`config.mk`:
```
export PLATFORM = asap7
export DESIGN_NAME = seq_det_scheduler
export DESIGN_NICKNAME = d
export VERILOG_FILES = /design/src/rtl/seq_det_scheduler.sv
export SDC_FILE = /design/constraint.sdc
export NUM_CORES = 1
export LEC_CHECK = 0
export BUFFER_PORTS_ARGS = -buffer_cell BUFx2_ASAP7_75t_R
export CAP_MARGIN = 10
export CORE_MARGIN = 1
export CORE_UTILIZATION = 54
export CORNER = TC
export DETAILED_ROUTE_END_ITERATION = 8
export PLACE_DENSITY = 0.92
export SETUP_SLACK_MARGIN = 15.0
export SLEW_MARGIN = 15
export SYNTH_ARGS = -nofsm -noshare
export SYNTH_HDL_FRONTEND = slang
export SYNTH_SLANG_ARGS = --single-unit
export TNS_END_PERCENT = 5
```
`constraint.sdc`:
```
# times in ps, capacitances in fF
create_clock -name clk -period 310 [get_ports clk]
set_clock_uncertainty 20 [all_clocks]
set_input_delay 15.5 -clock clk [delete_from_list [all_inputs] [get_ports clk]]
set_output_delay 15.5 -clock clk [all_outputs]
set_load 0.5 [all_outputs]
```
`src/rtl/seq_det_scheduler.sv`:
```
// seq_det_scheduler: round-robin front end that shares one serial sequence
// detector among 2**ID_W requesters. The scheduler grants one requester and
// captures its word. It clears the detector and streams the word LSB-first.
// It then reports how many detections that word produced.
module seq_det_scheduler #(
  parameter int ID_W  = 2,
  parameter int WIDTH = 14,
  parameter int CNT_W = 4
) (
  input  logic                          clk,
  input  logic                          rst,
  input  logic [(2**ID_W)-1:0]          req,
  input  logic [(2**ID_W)*WIDTH-1:0]    data_in,
  output logic [(2**ID_W)-1:0]          grant,
  output logic                          busy,
  output logic                          done,
  output logic [ID_W-1:0]               result_id,
  output logic [CNT_W-1:0]              result_count,
  output logic                          det_clr,
  output logic                          det_bit,
  output logic                          det_valid,
  input  logic                          det_detected
);

  localparam int N_REQ = 2**ID_W;
  localparam int IDX_W = (WIDTH > 1) ? $clog2(WIDTH) : 1;
  localparam logic [CNT_W-1:0] CNT_MAX = '1;
  localparam logic [IDX_W-1:0] LAST_IDX = IDX_W'(WIDTH - 1);

  typedef enum logic [2:0] {
    IDLE,
    CLEAR,
    STREAM,
    DRAIN,
    DONE
  } state_t;

  state_t              state_reg;
  logic [ID_W-1:0]     rr_reg;
  logic [ID_W-1:0]     id_reg;
  logic [WIDTH-1:0]    shift_reg;
  logic [CNT_W-1:0]    cnt_reg;
  logic [IDX_W-1:0]    bit_idx_reg;

  logic [WIDTH-1:0]    word_arr [N_REQ];
  logic                win_found;
  logic [ID_W-1:0]     win_id;
  logic [ID_W-1:0]     cand;
  logic                count_en;
  logic [CNT_W-1:0]    cnt_next;

  // Split the flat data bus into per-requester words and decode the grant.
  // The grant is shown only in CLEAR and is masked while reset is held.
  generate
    for (genvar gi = 0; gi < N_REQ; gi++) begin : g_req
      assign word_arr[gi] = data_in[gi*WIDTH +: WIDTH];
      assign grant[gi]    = !rst && (state_reg == CLEAR) && (id_reg == ID_W'(gi));
    end
  endgenerate

  // Round-robin search: first asserted request starting at rr_reg, wrapping.
  // The wrap is free because N_REQ is a power of two.
  always_comb begin
    win_found = 1'b0;
    win_id    = '0;
    cand      = '0;
    for (int i = 0; i < N_REQ; i++) begin
      cand = rr_reg + ID_W'(i);
      if (!win_found && req[cand]) begin
        win_found = 1'b1;
        win_id    = cand;
      end
    end
  end

  // Detection counting window covers STREAM after its first cycle, plus DRAIN.
  // Pulses in CLEAR and the first STREAM cycle are leftovers and are ignored.
  always_comb begin
    count_en = det_detected &&
               (((state_reg == STREAM) && (bit_idx_reg != '0)) || (state_reg == DRAIN));
    cnt_next = cnt_reg;
    if (count_en && (cnt_reg != CNT_MAX)) begin
      cnt_next = cnt_reg + CNT_W'(1);
    end
  end

  // Control FSM: arbitrate, clear, stream the word, drain, then report the result.
  always_ff @(posedge clk) begin
    if (rst) begin
      state_reg    <= IDLE;
      rr_reg       <= '0;
      id_reg       <= '0;
      shift_reg    <= '0;
      cnt_reg      <= '0;
      bit_idx_reg  <= '0;
      result_id    <= '0;
      result_count <= '0;
    end else begin
      case (state_reg)
        IDLE: begin
          if (win_found) begin
            rr_reg    <= win_id + ID_W'(1);
            id_reg    <= win_id;
            shift_reg <= word_arr[win_id];
            state_reg <= CLEAR;
          end
        end
        CLEAR: begin
          cnt_reg     <= '0;
          bit_idx_reg <= '0;
          state_reg   <= STREAM;
        end
        STREAM: begin
          shift_reg   <= shift_reg >> 1;
          bit_idx_reg <= bit_idx_reg + IDX_W'(1);
          cnt_reg     <= cnt_next;
          if (bit_idx_reg == LAST_IDX) begin
            state_reg <= DRAIN;
          end
        end
        DRAIN: begin
          cnt_reg      <= cnt_next;
          result_id    <= id_reg;
          result_count <= cnt_next;
          state_reg    <= DONE;
        end
        DONE: begin
          state_reg <= IDLE;
        end
        default: begin
          state_reg <= IDLE;
        end
      endcase
    end
  end

  // Status and detector-side outputs are decoded from the state register.
  // They are forced quiet while reset is asserted, and the detector is held in clear.
  always_comb begin
    busy      = !rst && (state_reg != IDLE);
    done      = !rst && (state_reg == DONE);
    det_valid = !rst && (state_reg == STREAM);
    det_bit   = !rst && (state_reg == STREAM) && shift_reg[0];
    det_clr   = rst || (state_reg == CLEAR);
  end

endmodule
```
Word level (Yosys, flattened, before mapping)
Index checks and enable logic that the tools add are counted.
W data, S select, Z words.
{ "op_classes": {"addsub": 6, "n_lt_le_gt_ge": 5, "eq_ne": 11, "n_mux": 27, "bitwise": 1, "reduce_logical": 32} }
{ "ops": {"columns": ["op", "count"], "rows": [
  ["$mux W14", 3],
  ["$bmux W14 S2", 1],
  ["$pmux W14 S2", 1],
  ["$pmux W4 S2", 2],
  ["$logic_and A1 B1 Y1", 15],
  ["$lt A2 B3 Y1 const B", 4],
  ["$pmux W3 S4", 1],
  ["$add A4 B1 Y4 const B", 2],
  ["$bmux W1 S2", 4],
  ["$mux W1", 8],
  ["$mux W2", 4],
  ["$eq A3 B2 Y1 const B", 2],
  ["$mux W3", 2],
  ["$reduce_and A2 Y1", 3],
  ["$reduce_bool A2 Y1", 3],
  ["$add A2 B1 Y2 const B", 2],
  ["$add A2 B2 Y2 const B", 2],
  ["$eq A2 B2 Y1 const B", 2],
  ["$eq A4 B4 Y1 const B", 1],
  ["$logic_not A1 Y1", 4],
  ["$mux W4", 1],
  ["$ne A2 B2 Y1 const B", 2],
  ["$ne A4 B4 Y1 const B", 1],
  ["$reduce_bool A4 Y1", 1],
  ["10 further kinds", 11]
]} }
{ "totals": {"regBits": 35, "in_bits": 63, "output_inout_bits": 15, "elab_cells": 90} }

Depth between registers and ports, before layout
Gate-level depths: netlist of the first run.
{ "logic_depth": {"ltp_word": 18, "ltp_mapped": 7, "ltp_nobuf": 5} }

Worst setup path before layout of the first run
No wires, ideal clock.
{ "synth_timing": {"kind": "reg-to-reg", "from": "register rr_reg[1]", "to": "register shift_reg[10]", "setup_ps": 6.8, "t_arrival_ps": 263.0, "required_ps": 283.2, "slack_ps": 20.2, "stages_incl_launch_ff": 8, "path_buffers": 2, "period_less_slack_ps": 289.8, "cell_sequence": "DFFHQNx1 AND2x2 AO21x2 AO221x1 BUFx6f BUFx12f AO22x1 AO222x2"} }
{ "synth_between": {"elab_chain_cells": 18, "word_cells_on_any_way": 33, "cone_classes": "3 x add/sub; 1 x eq/ne; 21 x mux; 1 x bitwise; 7 x reduce/logical"} }
{ "synth_lines": {"columns": ["element", "line_no", "source"], "rows": [
  ["start, declared", "39", "logic [ID_W-1:0] rr_reg;"],
  ["start signal, assigned", "102", "rr_reg <= win_id + ID_W'(1);"],
  ["branches (longest 18 deep; another with $add A2 B1 Y2)", null, null],
  ["end signal, assigned", "104", "shift_reg <= word_arr[win_id];"],
  ["end signal, assigned", "114", "shift_reg <= shift_reg >> 1;"],
  ["end, declared", "41", "logic [WIDTH-1:0] shift_reg;"]
]} }
Parallel ways; which one is timed is not known. The select of a mux whose other input is x is not followed.
A chain may end at the register's enable or synchronous reset.

Worst setup path after layout of the first run
{ "layout_timing": {"from": "register rr_reg[1]", "to": "register shift_reg[12]"} }
Same word-level chain as after synthesis.

==> results of run 1 <==
repair_timing:
item,CTS,global route
gates resized for setup,4,0
setup buffers,5,1
endpoints found under the setup margin,6,6
hold endpoints to repair,23,12
pin swaps,4,2
hold buffers,46,23
cell usage in the layout (no fill, tap or decap), types with 2 or more instances in the layout:
| master | n |
|---|---|
| OA21x2 | 11 |
| OR2x2 | 3 |
| INVx1 | 27 |
| OAI22x1 | 14 |
| OR3x1 | 13 |
| AO21x2 | 2 |
| BUFx2 | 150 |
| DFFHQNx1 | 35 |
| OR4x1 | 6 |
| NAND2x1 | 13 |
| AOI21x1 | 4 |
| AO221x1 | 2 |
| AND2x2 | 36 |
| BUFx3 | 18 |
| OAI21x1 | 3 |
| AND3x1 | 8 |
| NOR2x1 | 9 |
| OA211x2 | 8 |
| AO21x1 | 8 |
| AO22x1 | 27 |
| AO222x2 | 14 |
| XOR2x2 | 3 |
| OR5x1 | 3 |
Yosys cell counts:
cell       n
OR5x1      3
AOI21x1    4
AOI221x1   1
NAND2x1   13
BUFx6f     1
OA211x2    8
AND2x2    37
BUFx2     16
NAND2x2    1
BUFx12f    1
DFFHQNx1  35
XOR2x2     3
INVx1     28
OAI22x1   14
AO222x2   14
XNOR2x2    1
AOI22x1    1
AND3x1     8
AO21x2     2
AO221x1    2
NOR2x1     9
OR4x1      6
AO21x1     8
OA21x2    11
OR2x2      3
OAI21x1    3
AND5x1     1
AOI211x1   1
OR3x1     13
NOR3x1     1
AO22x1    27
BUFx3      3
area by class of cell:
| class | count | share of cell area |
|---|---|---|
| clock buffers | 7 | 0.0142 |
| well taps | 58 | 0.0349 |
| clock inverters | 1 | 0.00151 |
| flip-flops and latches | 35 | 0.211 |
| multi-input cells | 195 | 0.454 |
| inverters | 28 | 0.0256 |
| repair buffers | 165 | 0.259 |
final timing paths:
check	endpoint	depth (start not counted)	start
worst min-delay path	cnt_reg[0]	6	det_detected
worst max-delay path	shift_reg[12]	6	rr_reg[1]
worst max register to register	shift_reg[12]	6	rr_reg[1]
worst min register to register	state_reg[1]	1	state_reg[2]
logic make-up after synthesis:
group           count (synthesis)
buf+inv                        49
simple gates                   95
compound gates                 96
flops                          35
xor+xnor                        4
critical path, cell delays in order, from the launching register on:
cell and delay (ps):
DFFHQNx1 64, INVx1 21, AO21x2 36, AO221x1 44, BUFx6f 30, AO22x1 33
AO222x2 44
per-stage QoR:
step / util / instance area [um2] / power [uW] / setup WS (ps)
CTS: 0.746 / 46.7 / 555 / 13.5
global placement: 0.670 / 41.9 / 452 / 35.6
global route: 0.774 / 48.4 / 589 / 3.12
floorplan: - / 35.2 / 422 / 20.2
detailed placement: 0.670 / 41.9 / 456 / 30.4
finish: 0.774 / 48.4 / 578 / 11.3
metal layers:
metal	track usage	vias up
M1	-	1330
M2	0.227	1849
M3	0.251	317
M4	0.0377	73
M5	0.0478	0
M6	0	0
M7	0	-
power by group through the flow:
stage,Clock [uW],Sequential (uW),Combinational (uW)
2_1_floorplan,0,212,210
3_3_place_gp,0,214,238
3_5_place_dp,0,215,241
4_1_cts,85.4,208,262
5_1_grt,89.6,210,289
6_report,86.8,209,281
==> flow_summary_export.csv, run 1 <==
group,metric,value,unit
status,outcome,"complete, no violations",
clock_tree,tritoncts,"built",
setup_path,critical_path.max_fanout,27,
clock_tree,cts_inserted_buffers,5,
logic_synthesis,synth_comb_area_leader,"compound AO/OA/AOI/OAI gates",
setup_path,setup.worst_path.start_class,"register",
logic_synthesis,synth_top_area_share,0.290,
pwr,pwr-share-clk,0.150,
logic_synthesis,syn_nets,342,
setup_path,cp-end-kind,"register",
route,drtAntennaViolNets,0,
global_routing,grt_max_degree,28,
clock_tree,path_clk_slew,38,ps
layout,area_growth,37.6,%
layout,nFillCells,235,
logic_synthesis,ys_types,32,
route,routedWlPerCell,2.22,um
logic_synthesis,synth-seq-cells,35,
logic_synthesis,synth_simple_gate_area_share,0.246,
logic_synthesis,synth_area_leaders,"DFFHQNx1, AO22x1, AND2x2, AO222x2, OAI22x1",
setup_path,cp.required,344,ps
floorplan,initial_utilization,0.562,
logic_synthesis,synth_cells,279,
floorplan,io_pins,78,
floorplan,dieHeight,10.1,um
clock_tree,h-tree-depth,2,
timing,setup_tns,0,ps
timing,slew_headroom,0.723,
route,drt_wl_total,1.09,mm
floorplan,die_area,101,um2
layout,n_antenna_cell,0,
logic_synthesis,synth_fa_ha_area_frac,0,
setup_path,rrSetupSlack,11,ps
route,vias_per_cell,7.30,
pwr,p_leak,0.0418,uW
clock_tree,clock_path_buffers,2,
logic_synthesis,synth.largest_area_cell,"DFFHQNx1",
layout,fin_cells,489,
layout,multiInputGateArea,22.0,um2
pwr,max-vdd-ir-drop,3.92,mV
route,drt_iter0_markers,82,
setup_path,cp.arrival,332,ps
global_routing,grt_pass1_vias,3250,
logic_synthesis,syn_avg_cell_area,0.126,um2
hold_path,hp-class,"input port to register",
floorplan,die_w,10.1,um
timing,setup_viol,0,
timing,fmax,3350,MHz
pwr,intPower,363,uW
clock_tree,insertion_delay,55,ps
layout,largest_reg_flops,14,
global_routing,overflow,0,
layout,final_nets,493,
layout,seq_area,10.2,um2
setup_path,critical_path_class,"register to register",
timing,whs,1.95,ps
route,wl_m4,123,um
pwr,powerDensity,11900,mW/mm2
floorplan,design.core.area,62.6,um2
route,wl_m2,314,um
run,max-cap-violations,0,
logic_synthesis,seq_area_frac_synth,0.290,
timing,rsz0062_at_grt,"yes",
clock_tree,root_buffer,"BUFx2",
route,dr_total_vias,3569,
timing,drv_slew,0,
floorplan,rows,29,
placed_design,hpwl,568,um
route,top_layer,"M5",
placed_design,port-buffer-count,77,
pwr,swShare,0.371,
global_routing,grt.total_usage,0.116,
placed_design,routabilityCongestion,0.556,
timing,worst_pin_slew,88.7,ps
logic_synthesis,yosys.area_share.xor_xnor,0.0182,
route,drtPass1Iterations,4,
placed_design,numPlacedInstances,406,
clock_tree,cts_sinks,35,
route,drc,0,
route,dr_wl_m3,569,um
logic_synthesis,synth_compound_area_frac,0.359,
timing,min_period,299,ps
timing,fin_crit_sh,0.964,
logic_synthesis,ys_warn_count,1,
global_routing,grt_first_pass_wirelength,1.50,mm
timing,hold_viol,0,
pwr,seq_power_share,0.363,
layout,drive_above_1_share,0.589,
pwr,p_comb_frac,0.487,
pwr,switchingPower,215,uW
logic_synthesis,netlist_area,35.2,um2
Power figures use the tool's default switching activity.
==> run 2, diff against run 1 <==
PLACE_DENSITY = 0.84   (was 0.92)
==> flow_summary_export.csv, run 2 (synthesized netlist as in run 1, its figures left out) <==
group,metric,value,unit
layout,area_growth,31.3,%
timing,slew_headroom,0.724,
setup_path,cp.arrival,319,ps
setup_path,cp.required,339,ps
setup_path,cp-end-kind,"register",
pwr,p_leak,0.0395,uW
placed_design,placed_area,41.6,um2
status,outcome,"complete, no violations",
layout,layout_common_cells,"BUFx2, AND2x2, DFFHQNx1",
clock_tree,h-tree-depth,2,
floorplan,io_pins,78,
hold_path,hp-class,"input port to register",
global_routing,grt_first_pass_wirelength,1.27,mm
timing,whs,3.02,ps
floorplan,die_area,101,um2
timing,fmax,3460,MHz
route,dr_total_vias,3113,
layout,largest_reg_flops,14,
setup_path,critical_path_class,"register to register",
global_routing,overflow,0,
pwr,powerDensity,11800,mW/mm2
placed_design,routabilityCongestion,0.540,
clock_tree,cts_sinks,35,
route,drc,0,
timing,worst_pin_slew,88.2,ps
global_routing,grt.total_usage,0.0954,
setup_path,r2r-start,"rr_reg[1]",
floorplan,initial_utilization,0.562,
pwr,max-vdd-ir-drop,3.69,mV
layout,final_common_cell,"BUFx2",
setup_path,max_stage_delay,62,ps
layout,drive_above_1_share,0.564,
hold_path,min_from,"req[3]",
route,drt_iter0_markers,42,
setup_path,worst-r2r-cell-count,6,
global_routing,grt_max_degree,30,
clock_tree,path_clk_slew,33,ps
setup_path,setup.worst_path.start_class,"register",
timing,hold_viol,0,
layout,n_antenna_cell,0,
placed_design,hpwl,554,um
layout,final_nets,466,
route,drtPass1Iterations,4,
layout,final_area,46.2,um2
timing,setup_tns,0,ps
route,drtAntennaViolNets,0,
hold_path,hold_path_end,"id_reg[0]",
hold_path,whs_path_depth,4,
timing,rsz0062_at_grt,"yes",
floorplan,die_w,10.1,um
timing,min_period,289,ps
floorplan,rows,29,
route,routedWlPerCell,1.74,um
setup_path,critPathSlowestCell,"DFFHQNx1",
clock_tree,tritoncts,"built",
clock_tree,insertion_delay,52,ps
clock_tree,clock_path_buffers,2,
floorplan,dieHeight,10.1,um
setup_path,rrSetupSlack,21,ps
setup_path,reg2reg_to,"shift_reg[12]",
route,vias_per_cell,6.74,
timing,fin_crit_sh,0.933,
clock_tree,root_buffer,"BUFx2",
pwr,p_total,545,uW
run,max-cap-violations,0,
timing,drv_slew,0,
setup_path,cp_cell_sequence,"AND2x2, AO21x2, AO221x1, BUFx3, AO22x1, AO222x2",
setup_path,critical_path.max_fanout,29,
clock_tree,cts_inserted_buffers,5,
floorplan,design.core.area,62.6,um2
timing,setup_viol,0,
global_routing,grt_pass1_vias,2877,
route,drt_wl_total,805,um
placed_design,port-buffer-count,77,
run 2: area by class of cell:
class                      instances  area (um2)
clock buffer                       8       0.671
fill                             289        16.4
inverter                          28        1.24
multi-input combinational        195        21.9
sequential                        35        10.2
tap                               58        1.69
timing repair buffer             138        10.5
run 2: worst max-delay path: cells and delay by family, from the launching register on:
family	cells	cell delay (ps)
AO/OA/AOI/OAI	4	138
flip-flops	1	62
buffers and inverters	1	35
AND/OR/NAND/NOR	1	27
run 2: power breakdown:
| group | internal, uW | switching (uW) |
|---|---|---|
| Clock | 31.2 | 44.0 |
| Sequential | 183 | 26.2 |
| Combinational | 139 | 122 |
| Total | 352 | 193 |
run 2: timing repair:
action | CTS | global route
cloned | 0 | 0
setup buffers | 2 | 8
pin swaps | 0 | 2
endpoints found under the setup margin | 5 | 8
resized for setup | 1 | 1
hold endpoints to repair | 22 | 6
hold buffers | 29 | 12
run 2: stage by stage:
| step | instances | setup slack (ps) | utilization |
|---|---|---|---|
| 2_1_floorplan | 279 | 20.2 | - |
| 3_3_place_gp | 403 | 32.3 | 0.664 |
| 3_5_place_dp | 403 | 27.8 | 0.664 |
| 4_1_cts | 442 | 14.4 | 0.712 |
| 5_1_grt | 462 | 8.33 | 0.738 |
| 6_report | 462 | 20.7 | 0.738 |
run 2: how the worst max path moves through the flow:
| stage | from | endpoint | cells past startpoint |
|---|---|---|---|
| floorplan | rr_reg[1] | shift_reg[10] | 7 |
| global route | state_reg[2] | grant[3] | 5 |
| detailed placement | state_reg[0] | result_count[1] | 5 |
| global placement | state_reg[0] | result_count[2] | 5 |
| finish | rr_reg[1] | shift_reg[12] | 6 |
| CTS | state_reg[0] | det_bit | 5 |
run 2: layer usage:
metal,vias up,track usage,wire (um)
M1,1276,-,-
M2,1606,0.190,272
M3,195,0.187,401
M4,36,0.0527,95
M5,0,0.0368,36
M6,0,0,0
M7,-,0,0
